===== config.mk =====
export PLATFORM = ihp-sg13g2
export DESIGN_NAME = hit_resolver
export DESIGN_NICKNAME = d
export VERILOG_FILES = /design/src/rtl/hit_resolver.sv
export SDC_FILE = /design/constraint.sdc
export NUM_CORES = 1
export LEC_CHECK = 0
export BUFFER_PORTS_ARGS = -buffer_cell sg13g2_buf_2
export CAP_MARGIN = 20
export CORE_MARGIN = 24
export CORE_UTILIZATION = 50
export DETAILED_ROUTE_END_ITERATION = 12
export PLACE_DENSITY = 0.86
export SYNTH_ARGS = -nofsm -noshare
export SYNTH_HDL_FRONTEND = slang
export SYNTH_SLANG_ARGS = --single-unit

===== constraint.sdc =====
create_clock -name clk -period 4 [get_ports clk]
set_clock_uncertainty 0.2 [all_clocks]
set_input_delay 0.4 -clock clk [delete_from_list [all_inputs] [get_ports clk]]
set_output_delay 0.4 -clock clk [all_outputs]
set_load 0.1 [all_outputs]

===== src/rtl/hit_resolver.sv =====
// Frame-synchronous hitbox/hurtbox resolver. Registers at most one contact per attack
// instance, classifies it as a hit or a block, and runs the target's stun counter.
//
// state | meaning
// IDLE  | attacker not attacking
// ARMED | attack in progress, contact not yet landed
// SPENT | this attack instance already landed; waits for attack_start to re-arm
module hit_resolver #(
    parameter int COORD_W    = 10,
    parameter int N_HITBOX   = 2,
    parameter int STUN_W     = 6,
    parameter int HIT_STUN   = 20,
    parameter int BLOCK_STUN = 12
) (
    input  logic                          clk,
    input  logic                          rst,
    input  logic                          frame_tick,
    input  logic                          attack_flag,
    input  logic                          attack_start,
    input  logic [N_HITBOX*COORD_W-1:0]   hb_x1,
    input  logic [N_HITBOX*COORD_W-1:0]   hb_x2,
    input  logic [N_HITBOX*COORD_W-1:0]   hb_y1,
    input  logic [N_HITBOX*COORD_W-1:0]   hb_y2,
    input  logic [N_HITBOX-1:0]           hb_active,
    input  logic [COORD_W-1:0]            hu_x1,
    input  logic [COORD_W-1:0]            hu_x2,
    input  logic [COORD_W-1:0]            hu_y1,
    input  logic [COORD_W-1:0]            hu_y2,
    input  logic                          hu_active,
    input  logic                          target_is_blocking,
    output logic                          got_hit_target,
    output logic                          got_blocked_target,
    output logic [2:0]                    hit_index,
    output logic                          stun_active,
    output logic                          stun_is_block,
    output logic [STUN_W-1:0]             stun_count
);

    localparam logic [1:0] IDLE  = 2'd0;
    localparam logic [1:0] ARMED = 2'd1;
    localparam logic [1:0] SPENT = 2'd2;

    localparam logic [STUN_W-1:0] HIT_LOAD   = STUN_W'(HIT_STUN);
    localparam logic [STUN_W-1:0] BLOCK_LOAD = STUN_W'(BLOCK_STUN);

    logic [1:0]          state;
    logic [1:0]          state_nxt;
    logic [N_HITBOX-1:0] overlap;
    logic [2:0]          sel;
    logic                contact;
    logic                register_contact;

    // Strict compares: boxes that only share an edge do not collide.
    always_comb begin
        overlap = '0;
        for (int i = 0; i < N_HITBOX; i++) begin
            overlap[i] = hb_active[i] & hu_active
                       & (hb_x1[i*COORD_W +: COORD_W] < hu_x2)
                       & (hb_x2[i*COORD_W +: COORD_W] > hu_x1)
                       & (hb_y1[i*COORD_W +: COORD_W] < hu_y2)
                       & (hb_y2[i*COORD_W +: COORD_W] > hu_y1);
        end
    end

    // Scanning downward leaves the lowest overlapping index in sel.
    always_comb begin
        sel = '0;
        for (int i = N_HITBOX - 1; i >= 0; i--) begin
            if (overlap[i]) begin
                sel = 3'(i);
            end
        end
    end

    assign contact          = attack_flag & (|overlap);
    assign register_contact = (state == ARMED) & frame_tick & contact;

    always_comb begin
        state_nxt = state;
        if (!attack_flag) begin
            state_nxt = IDLE;
        end else begin
            case (state)
                IDLE:    state_nxt = ARMED;
                ARMED:   if (register_contact) state_nxt = SPENT;
                SPENT:   if (attack_start) state_nxt = ARMED;
                default: state_nxt = IDLE;
            endcase
        end
    end

    always_ff @(posedge clk) begin
        if (rst) begin
            state              <= IDLE;
            got_hit_target     <= 1'b0;
            got_blocked_target <= 1'b0;
            hit_index          <= '0;
            stun_is_block      <= 1'b0;
            stun_count         <= '0;
        end else begin
            state              <= state_nxt;
            got_hit_target     <= 1'b0;
            got_blocked_target <= 1'b0;
            if (register_contact) begin
                got_hit_target     <= ~target_is_blocking;
                got_blocked_target <= target_is_blocking;
                hit_index          <= sel;
                if (target_is_blocking) begin
                    stun_count    <= BLOCK_LOAD;
                    stun_is_block <= (BLOCK_LOAD != '0);
                end else begin
                    stun_count    <= HIT_LOAD;
                    stun_is_block <= 1'b0;
                end
            end else if (frame_tick && (stun_count != '0)) begin
                stun_count <= stun_count - 1'b1;
                if (stun_count == STUN_W'(1)) begin
                    stun_is_block <= 1'b0;
                end
            end
        end
    end

    assign stun_active = (stun_count != '0);

endmodule


# Yosys cells after proc, flatten, opt, wreduce, memory -nomap -nowiden

Cells that the tools add are included.

Output and inout bits: 13
Flip-flop bits (word level): 14
Input port bits: 129
Logic and storage cells: 58

Mux-type cells: 12
Order comparisons: 8
Bitwise logic cells: 16
$add $sub $neg: 1
Reductions and logical operators: 10
Equal/unequal tests: 5

Operators with widths:

| kind                                                                  | number |
|---|---|
| 10-bit > comparator                                                   | 4 |
| 10-bit < comparator                                                   | 4 |
| 1-bit AND                                                             | 13 |
| 6-bit two-way mux                                                     | 2 |
| 6-bit by 1-bit equality test with 1-bit output, second input constant | 1 |
| 2-bit one-hot mux with 3 select lines                                 | 1 |
| 6-bit nonzero test                                                    | 1 |
| 2-bit OR reduction                                                    | 3 |
| 6-bit by 1-bit subtractor with 6-bit output, second input constant    | 1 |
| 1-bit two-way mux                                                     | 5 |
| 5-bit two-way mux                                                     | 1 |
| 2-bit two-way mux                                                     | 2 |
| 2-bit != test, second input constant                                  | 2 |
| 2-bit AND reduction                                                   | 2 |
| 2-bit nonzero test                                                    | 2 |
| 3-bit two-way mux                                                     | 1 |
| 1-bit inverter                                                        | 3 |
| 2-bit by 1-bit equality test with 1-bit output, second input constant | 1 |
| 2-bit equality test, second input constant                            | 1 |
| 2-bit logical NOT                                                     | 1 |
| 1-bit logical AND                                                     | 1 |

# Logic depth before layout (Yosys ltp)

Gate-level depths: netlist of run 1.

Depth in word-level cells: 10
Gate-level depth with buffers: 9

# Worst setup path before layout of run 1

OpenSTA, ideal clock, no wires.

Path type: input to register
Start point: input port hu_y1[8]
End point: register stun_count[3]
Path slack: 2.220 ns
Setup time: 0.122 ns
Data arrival time: 1.458 ns
Data required time: 3.678 ns
Stages: 8
Path buffers: 0
Cells stage by stage: nor2b_1 -> a221oi_1 -> nand3_1 -> nor4_2 -> and2_1 -> nand4_1 -> o21ai_1 -> mux2_1

Longest elaborated chain between the ends: 6
Elaborated cells on any way between the ends: 9

Ends and longest elaborated chain:

| item                                                           | line | text |
|---|---|---|
| start, declared                                                | 27   | `input logic [COORD_W-1:0] hu_y1,` |
| 10-bit > comparator                                            | 61   | `& (hb_y2[i*COORD_W +: COORD_W] > hu_y1);` |
| 1-bit AND                                                      | 61   |  |
| 2-bit OR reduction (*)                                         | 75   | `assign contact = attack_flag & (\|overlap);` |
| 1-bit AND (*)                                                  | 75   |  |
| 1-bit AND (*)                                                  | 76   | `assign register_contact = (state == ARMED) & frame_tick & contact;` |
| 6-bit two-way mux / 2-bit nonzero test (equally long branches) | --   |  |
| end signal, assigned                                           | 116  | `stun_count <= stun_count - 1'b1;` |
| end, declared                                                  | 36   | `output logic [STUN_W-1:0] stun_count` |

Every way passes the cells marked *; elsewhere a longest branch is shown, timed or not.
A chain may end at the register's enable or synchronous reset.

# Final worst setup path of run 1

Start point: input port hu_x2[2]
End point: register stun_count[3]

Longest elaborated chain between the ends: 9
Elaborated cells on any way between the ends: 15

Ends and longest elaborated chain:

| item                                                           | line | text |
|---|---|---|
| start, declared                                                | 26   | `input logic [COORD_W-1:0] hu_x2,` |
| 10-bit < comparator                                            | 58   | `& (hb_x1[i*COORD_W +: COORD_W] < hu_x2)` |
| 1-bit AND                                                      | 58   |  |
| 1-bit AND                                                      | 59   | `& (hb_x2[i*COORD_W +: COORD_W] > hu_x1)` |
| 1-bit AND                                                      | 60   | `& (hb_y1[i*COORD_W +: COORD_W] < hu_y2)` |
| 1-bit AND                                                      | 61   |  |
| 2-bit OR reduction (*)                                         | 75   |  |
| 1-bit AND (*)                                                  | 75   |  |
| 1-bit AND (*)                                                  | 76   |  |
| 6-bit two-way mux / 2-bit nonzero test (equally long branches) | --   |  |

Marked as above.

==> impl_metrics.json, run 1 <==
{
  "grt_overflow": 0,
  "placed_cells_incl_taps": 500,
  "critPathKind": "in2reg",
  "fillers": 407,
  "root_buffer": "buf_4",
  "slew_viol_final": 0,
  "nets": 634,
  "cts.clk_slew.worst_paths_ps": 40,
  "hold_slack_ps": 115,
  "critical-path-max-stage-delay_ps": 290,
  "setup_tns_ps": 0,
  "synth_seq_area_share": 0.155,
  "critical_path_required_ps": 3850,
  "cp-start-kind": "input port",
  "rows": 22,
  "wl_per_cell_um": 24.1,
  "ant_nets": 0,
  "wl_metal3_mm": 5.46,
  "status": "complete, no violations",
  "grt_pass1_wl_mm": 18.0,
  "path_cells": "buf_2 > nor2b_1 > o21ai_1 > a221oi_1 > o21ai_1 > nand3_1 > nand4_1 > o21ai_1 > mux2_1",
  "syn-cell-area_sq_mm": 0.00379,
  "synth_cells": 352,
  "finalSetupViolCount": 0,
  "cts_setup_buffers": 0,
  "cpMaxStageDelayCell": "o21ai_1",
  "comb_power_share": 0.422,
  "yosysUniqueCellTypes": 30,
  "cp_max_fo": 7,
  "hold_class": "reg2reg",
  "fin_crit_ps": 1860,
  "port_buffers": 139,
  "drv_fanout": 0,
  "ios": 142,
  "ys_warn_count": 1,
  "crit_family": "compound AO/OA/AOI/OAI gates",
  "gr-usage-all-layers": 0.0873,
  "switchingPower_uw": 105,
  "wl_metal4_um": 483,
  "period_share": 0.465,
  "die_x_um": 135,
  "antenna_cells": 0,
  "num_vias": 2830,
  "cts_buffer_depth": 2,
  "antenna_found_initial": 0,
  "intPower_uw": 267,
  "cts_sinks": 12,
  "stdcell_count": 503,
  "p_per_area_mw_per_mm2": 72.2,
  "coreArea_sq_mm": 0.00722,
  "path_buf_inv": 1,
  "drt-vias-per-instance": 5.63,
  "synth.avg_cell_area_sq_um": 10.8,
  "r2r_slack_ps": 2320,
  "drive_gt1_frac": 0.290,
  "die_h_um": 135,
  "taps": 0,
  "swShare": 0.283,
  "worstSetupEndpointType": "flop",
  "start_util": 0.525,
  "max_freq_ghz": 0.538,
  "syn2layout_area_growth_pct": 36.0,
  "ys_ff_latch": 12,
  "die_area_sq_mm": 0.0182,
  "arrival_ps": 1710,
  "cts_resized": 0,
  "drt-metal2-wl_mm": 6.17,
  "leakage_nw": 153,
  "grt_pass1_vias": 2859,
  "cts_buffers": 3,
  "first_pass_iters": 4,
  "vdd_drop_max_uv": 410,
  "crit_top_cell": "o21ai_1",
  "cts_tree": "done",
  "finalInstanceArea_sq_mm": 0.00515,
  "worstMarginPinSlew_ps": 304,
  "seq_power_share": 0.441,
  "clock_latency_ps": 170,
  "pwr-share-clk": 0.137,
  "dp.final_hpwl_mm": 11.1,
  "drc": 0,
  "h-tree-depth": 1,
  "drt_wl_total_mm": 12.1,
  "placed_area_sq_mm": 0.00511,
  "cts_hold_buf": 0,
  "hold_viol": 0,
  "grt_setup_unrepaired": "false",
  "cap_violations": 0,
  "max-slew-margin-rel": 0.879,
  "drtIter0Drc": 204,
  "grt_max_degree": 9,
  "place_congestion": 0.586
}
==> cell type report <==
type	instances	area, sq um	area share
repair buffers	140	1270	0.246
multi-input cells	293	2930	0.568
tie cells	14	102	0.0197
inverters	41	223	0.0433
flip-flops and latches	12	588	0.114
clock buffers	3	43.5	0.00845
==> sequential cells by signal (all words and copies together), names as in the netlist <==
signal              cells
got_blocked_target      1
stun_is_block           1
hit_index               1
state                   2
stun_count              6
got_hit_target          1
==> stage by stage <==
step / utilization / power (mW) / setup slack (ps)
after floorplan: - / 0.250 / 2220
after global placement: 0.707 / 0.316 / 2010
after detailed placement: 0.707 / 0.321 / 1960
after CTS: 0.713 / 0.372 / 2150
after global routing: 0.713 / 0.393 / 2020
final: 0.713 / 0.372 / 2140
==> worst reg2reg max path: stages, from the launching register on <==
cell,delay [ps]
dfrbpq_1,190
and4_1,160
nand4_1,120
a221oi_1,120
nand4_1,120
nor4_1,160
nand3_1,130
o21ai_1,150
mux2_1,220
==> path summary, 6_finish.rpt <==
check / start / cells after the start / to
max: hu_x2[2] / 9 / stun_count[3]
min: hit_index[0] / 2 / hit_index[0]
max reg2reg: state[0] / 8 / stun_count[3]
min reg2reg: hit_index[0] / 2 / hit_index[0]
==> cells by family (layout without fill, tap and decap cells) <==
kind of cell,count (synthesis),in the layout,synth area share
multiplexers,1,1,0.00479
flip-flops,12,12,0.155
other,2,14,0.00383
AO/OA/AOI/OAI,92,92,0.258
AND/OR/NAND/NOR,181,181,0.438
buffers and inverters,45,184,0.0685
XOR/XNOR,19,19,0.0728
==> cell usage in the layout, fill, tap and decap left out <==
cell	instances
nand2_1	25
a21oi_1	18
tiehi	12
nand4_1	13
a221oi_1	21
xnor2_1	10
o21ai_1	43
and4_1	2
or3_1	2
buf_1	1
nor2b_2	1
buf_4	3
a22oi_1	5
tielo	2
nand3b_1	3
inv_1	41
xor2_1	9
a21o_1	5
nor4_1	4
nor4_2	3
nor3_1	12
nand2b_1	47
and3_1	1
nor2_1	24
nor2b_1	32
buf_2	139
mux2_1	1
dfrbpq_1	12
nand3_1	4
or2_1	2
and2_1	6
==> metal layers <==
metal	track usage	vias up	part of all wire
Metal1	-	1521	-
Metal2	0.211	1228	0.51
Metal3	0.140	81	0.45
Metal4	0.00716	0	0.040
Metal5	0	-	0
==> cells in the mapped netlist <==
cell      count  area (sq um)
nand3_1       4          36.3
o21ai_1      43           390
buf_1         3          21.8
a21o_1        5          63.5
nor4_1        4          43.5
inv_1        41           223
or3_1         2          25.4
a221oi_1     21           305
nor2b_1      32           290
a21oi_1      18           163
nand4_1      13           142
and3_1        1          12.7
nor2b_2       1          12.7
a22oi_1       5          54.2
buf_4         1          14.5
nand2b_1     47           426
nor2_1       24           174
mux2_1        1          18.1
and4_1        2          29.0
nand3b_1      3          38.1
nor4_2        3          65.3
tiehi         1          7.26
xor2_1        9           131
nor3_1       12           109
or2_1         2          18.1
and2_1        6          54.4
xnor2_1      10           145
dfrbpq_1     12           588
nand2_1      25           181
tielo         1          7.26
==> power by group through the flow <==
stage | Combinational [mW] | Clock (mW) | Sequential (mW)
after detailed placement | 0.155 | 0 | 0.166
after CTS | 0.155 | 0.0524 | 0.164
after floorplan | 0.0809 | 0 | 0.169
after global routing | 0.173 | 0.0563 | 0.164
final | 0.157 | 0.0509 | 0.164
after global placement | 0.150 | 0 | 0.166
No activity file was read; power rests on OpenSTA's default activity.
==> inputs of run 2 (changes only) <==
--- a/config.mk
+++ b/config.mk
@@ -8,9 +8,9 @@
 export BUFFER_PORTS_ARGS = -buffer_cell sg13g2_buf_2
 export CAP_MARGIN = 20
 export CORE_MARGIN = 24
-export CORE_UTILIZATION = 50
+export CORE_UTILIZATION = 43
 export DETAILED_ROUTE_END_ITERATION = 12
-export PLACE_DENSITY = 0.86
+export PLACE_DENSITY = 0.78
 export SYNTH_ARGS = -nofsm -noshare
 export SYNTH_HDL_FRONTEND = slang
 export SYNTH_SLANG_ARGS = --single-unit
==> constraint.sdc (replaced) <==
create_clock -name clk -period 1.7 [get_ports clk]
set_clock_uncertainty 0.2 [all_clocks]
set_input_delay 0.17 -clock clk [delete_from_list [all_inputs] [get_ports clk]]
set_output_delay 0.17 -clock clk [all_outputs]
set_load 0.1 [all_outputs]
==> run 2 against run 1 <==
Effect of this change: count of clock-buffer cells in the layout unchanged; largest power group unchanged; worst setup slack got worse by 2100 ps; critical endpoint is now got_hit_target; via count increased by 4.0%; die area increased by 10%; sequential power increased by 140%; final cell count increased by 5.4%; utilization decreased by 8.0 points; largest cell class unchanged; highest routed layer unchanged; design area increased by 4.4%; sequential share of layout area decreased by 0.48 points; critical path depth decreased by 1; wire length increased by 3.7%.
==> impl_metrics.json, run 2 (synthesized netlist as in run 1, its figures left out) <==
{
  "status": "complete, no violations",
  "grt_overflow": 0,
  "seq_power_share": 0.432,
  "antenna_cells": 0,
  "layout_common_cells": "buf_2, nand2b_1, o21ai_1, inv_1, nor2b_1",
  "placed_area_sq_mm": 0.00528,
  "final_common_cell": "buf_2",
  "port_buffers": 139,
  "ant_nets": 0,
  "worstMarginPinSlew_ps": 267,
  "largest_reg_flops": 6,
  "ios": 142,
  "cp_max_fo": 6,
  "finalSetupViolCount": 0,
  "worstSetupEndpointType": "flop",
  "hold_viol": 0,
  "drive_gt1_frac": 0.279,
  "leakage_nw": 214,
  "critical-path-max-stage-delay_ps": 220,
  "drv_fanout": 0,
  "slew_viol_final": 0,
  "grt_pass1_wl_mm": 19.0,
  "clock_latency_ps": 170,
  "crit_top_cell": "nand4_1",
  "die_h_um": 142,
  "fillers": 521,
  "taps": 0,
  "min_path_cells": 3,
  "syn2layout_area_growth_pct": 41.9,
  "reg2regPathDepth": 8,
  "cts_sinks": 12,
  "dp.final_hpwl_mm": 11.4,
  "hold_slack_ps": 11.2,
  "arrival_ps": 1500,
  "gr-usage-all-layers": 0.0836,
  "place_congestion": 0.592,
  "p_per_area_mw_per_mm2": 166,
  "h-tree-depth": 1,
  "min_to": "state[0]",
  "top_regs": "stun_count: 6 flops, state: 2 flops",
  "rows": 24,
  "cts_buffers": 3,
  "cts_buffer_depth": 2,
  "antenna_found_initial": 0,
  "multi_input_area_sq_mm": 0.00294,
  "coreArea_sq_mm": 0.00849,
  "seqCellArea_sq_um": 588,
  "die_x_um": 142,
  "grt_max_degree": 9,
  "finalInstanceArea_sq_mm": 0.00538,
  "drt_wl_total_mm": 12.6,
  "critPathKind": "reg2reg",
  "cts_tree": "done",
  "max-slew-margin-rel": 0.893,
  "grt_pass1_vias": 3020,
  "vdd_drop_max_uv": 2220,
  "drtIter0Drc": 224,
  "pwr-share-clk": 0.138,
  "die_area_sq_mm": 0.0201,
  "path_cells": "and4_1 > nand4_1 > a221oi_1 > nand4_1 > nor4_2 > and3_1 > nor2_1 > nor3_1",
  "r2r_slack_ps": 30,
  "drc": 0,
  "critical_path_required_ps": 1530,
  "drt-vias-per-instance": 5.55,
  "switchingPower_uw": 254,
  "fin_crit_ps": 1670,
  "swShare": 0.285,
  "first_pass_iters": 4,
  "grt_setup_unrepaired": "true",
  "r2r_end": "got_hit_target",
  "start_util": 0.446,
  "cap_violations": 0,
  "r2r_start": "state[0]",
  "root_buffer": "buf_4",
  "nets": 661,
  "wl_per_cell_um": 23.7,
  "hold_path.startpoint": "attack_start",
  "cts.clk_slew.worst_paths_ps": 40,
  "num_vias": 2944,
  "comb_power_share": 0.430,
  "dpl_worst_slack_ps": -109,
  "hold_class": "in2reg",
  "cpMaxStageDelayCell": "and3_1",
  "startpoint": "state[0]",
  "final_util": 0.634,
  "max_freq_ghz": 0.600,
  "period_share": 0.981,
  "intPower_uw": 638,
  "worst_slack_ps": 32.2,
  "top_register": "stun_count",
  "cp-start-kind": "flop"
}
## run 2: cell types whose count changed in the layout (fill, tap and decap cells not counted)
cell           change
nor4_1             -1
buf_2              +1
buf_1             +24
nor4_2             +1
dlygate4sd3_1      +2
## run 2: layout make-up
class                   instances  area share
clock buffers                   3     0.00809
repair buffers                167       0.276
inverters                      41      0.0415
multi-input cells             293       0.546
tie cells                      14      0.0189
flip-flops and latches         12       0.109
## run 2: power groups by stage
stage / combinational, mW / sequential, mW / clock, mW
3_3_place_gp: 0.365 / 0.391 / 0
4_1_cts: 0.379 / 0.386 / 0.127
2_1_floorplan: 0.190 / 0.397 / 0
5_1_grt: 0.424 / 0.385 / 0.139
3_5_place_dp: 0.374 / 0.391 / 0
6_report: 0.384 / 0.386 / 0.123
## run 2: timing repair
item | CTS | global route
endpoints found under the setup margin | 10 | 12
setup buffers | 0 | 1
cloned | 0 | 0
resized for setup | 1 | 1
hold buffers | 2 | 0
pin swaps | 0 | 0
endpoints found under the hold margin | 4 | 0
## run 2: critical path: cells and delay by family, from the launching register on
kind	cells	cell delay (ps)
AOI/OAI and AO/OA	1	130
DFF	1	180
and+or+nand+nor	7	1020
## run 2: worst max path at each step
| stage | to | slack, ps | cells after the start |
|---|---|---|---|
| detailed placement | stun_count[0] | -110 | 10 |
| floorplan | stun_count[3] | 150 | 8 |
| finish | got_hit_target | 30 | 8 |
| global placement | stun_count[3] | -90 | 9 |
| CTS | stun_count[0] | 2 | 9 |
| global route | stun_count[3] | -110 | 8 |
## run 2: stage by stage
stage | instances | setup TNS [ps] | power (mW)
floorplan | 364 | 0 | 0.587
global placement | 524 | -550 | 0.756
detailed placement | 524 | -898 | 0.765
CTS | 529 | 0 | 0.891
global route | 530 | -887 | 0.948
finish | 530 | 0 | 0.893
## run 2: per-layer routing
layer	global-route usage	vias to the layer above	wire length, um
Metal2	0.210	1302	6540
Metal4	0.00210	0	538
Metal3	0.131	69	5480
Metal1	-	1573	-
Metal5	0	-	0
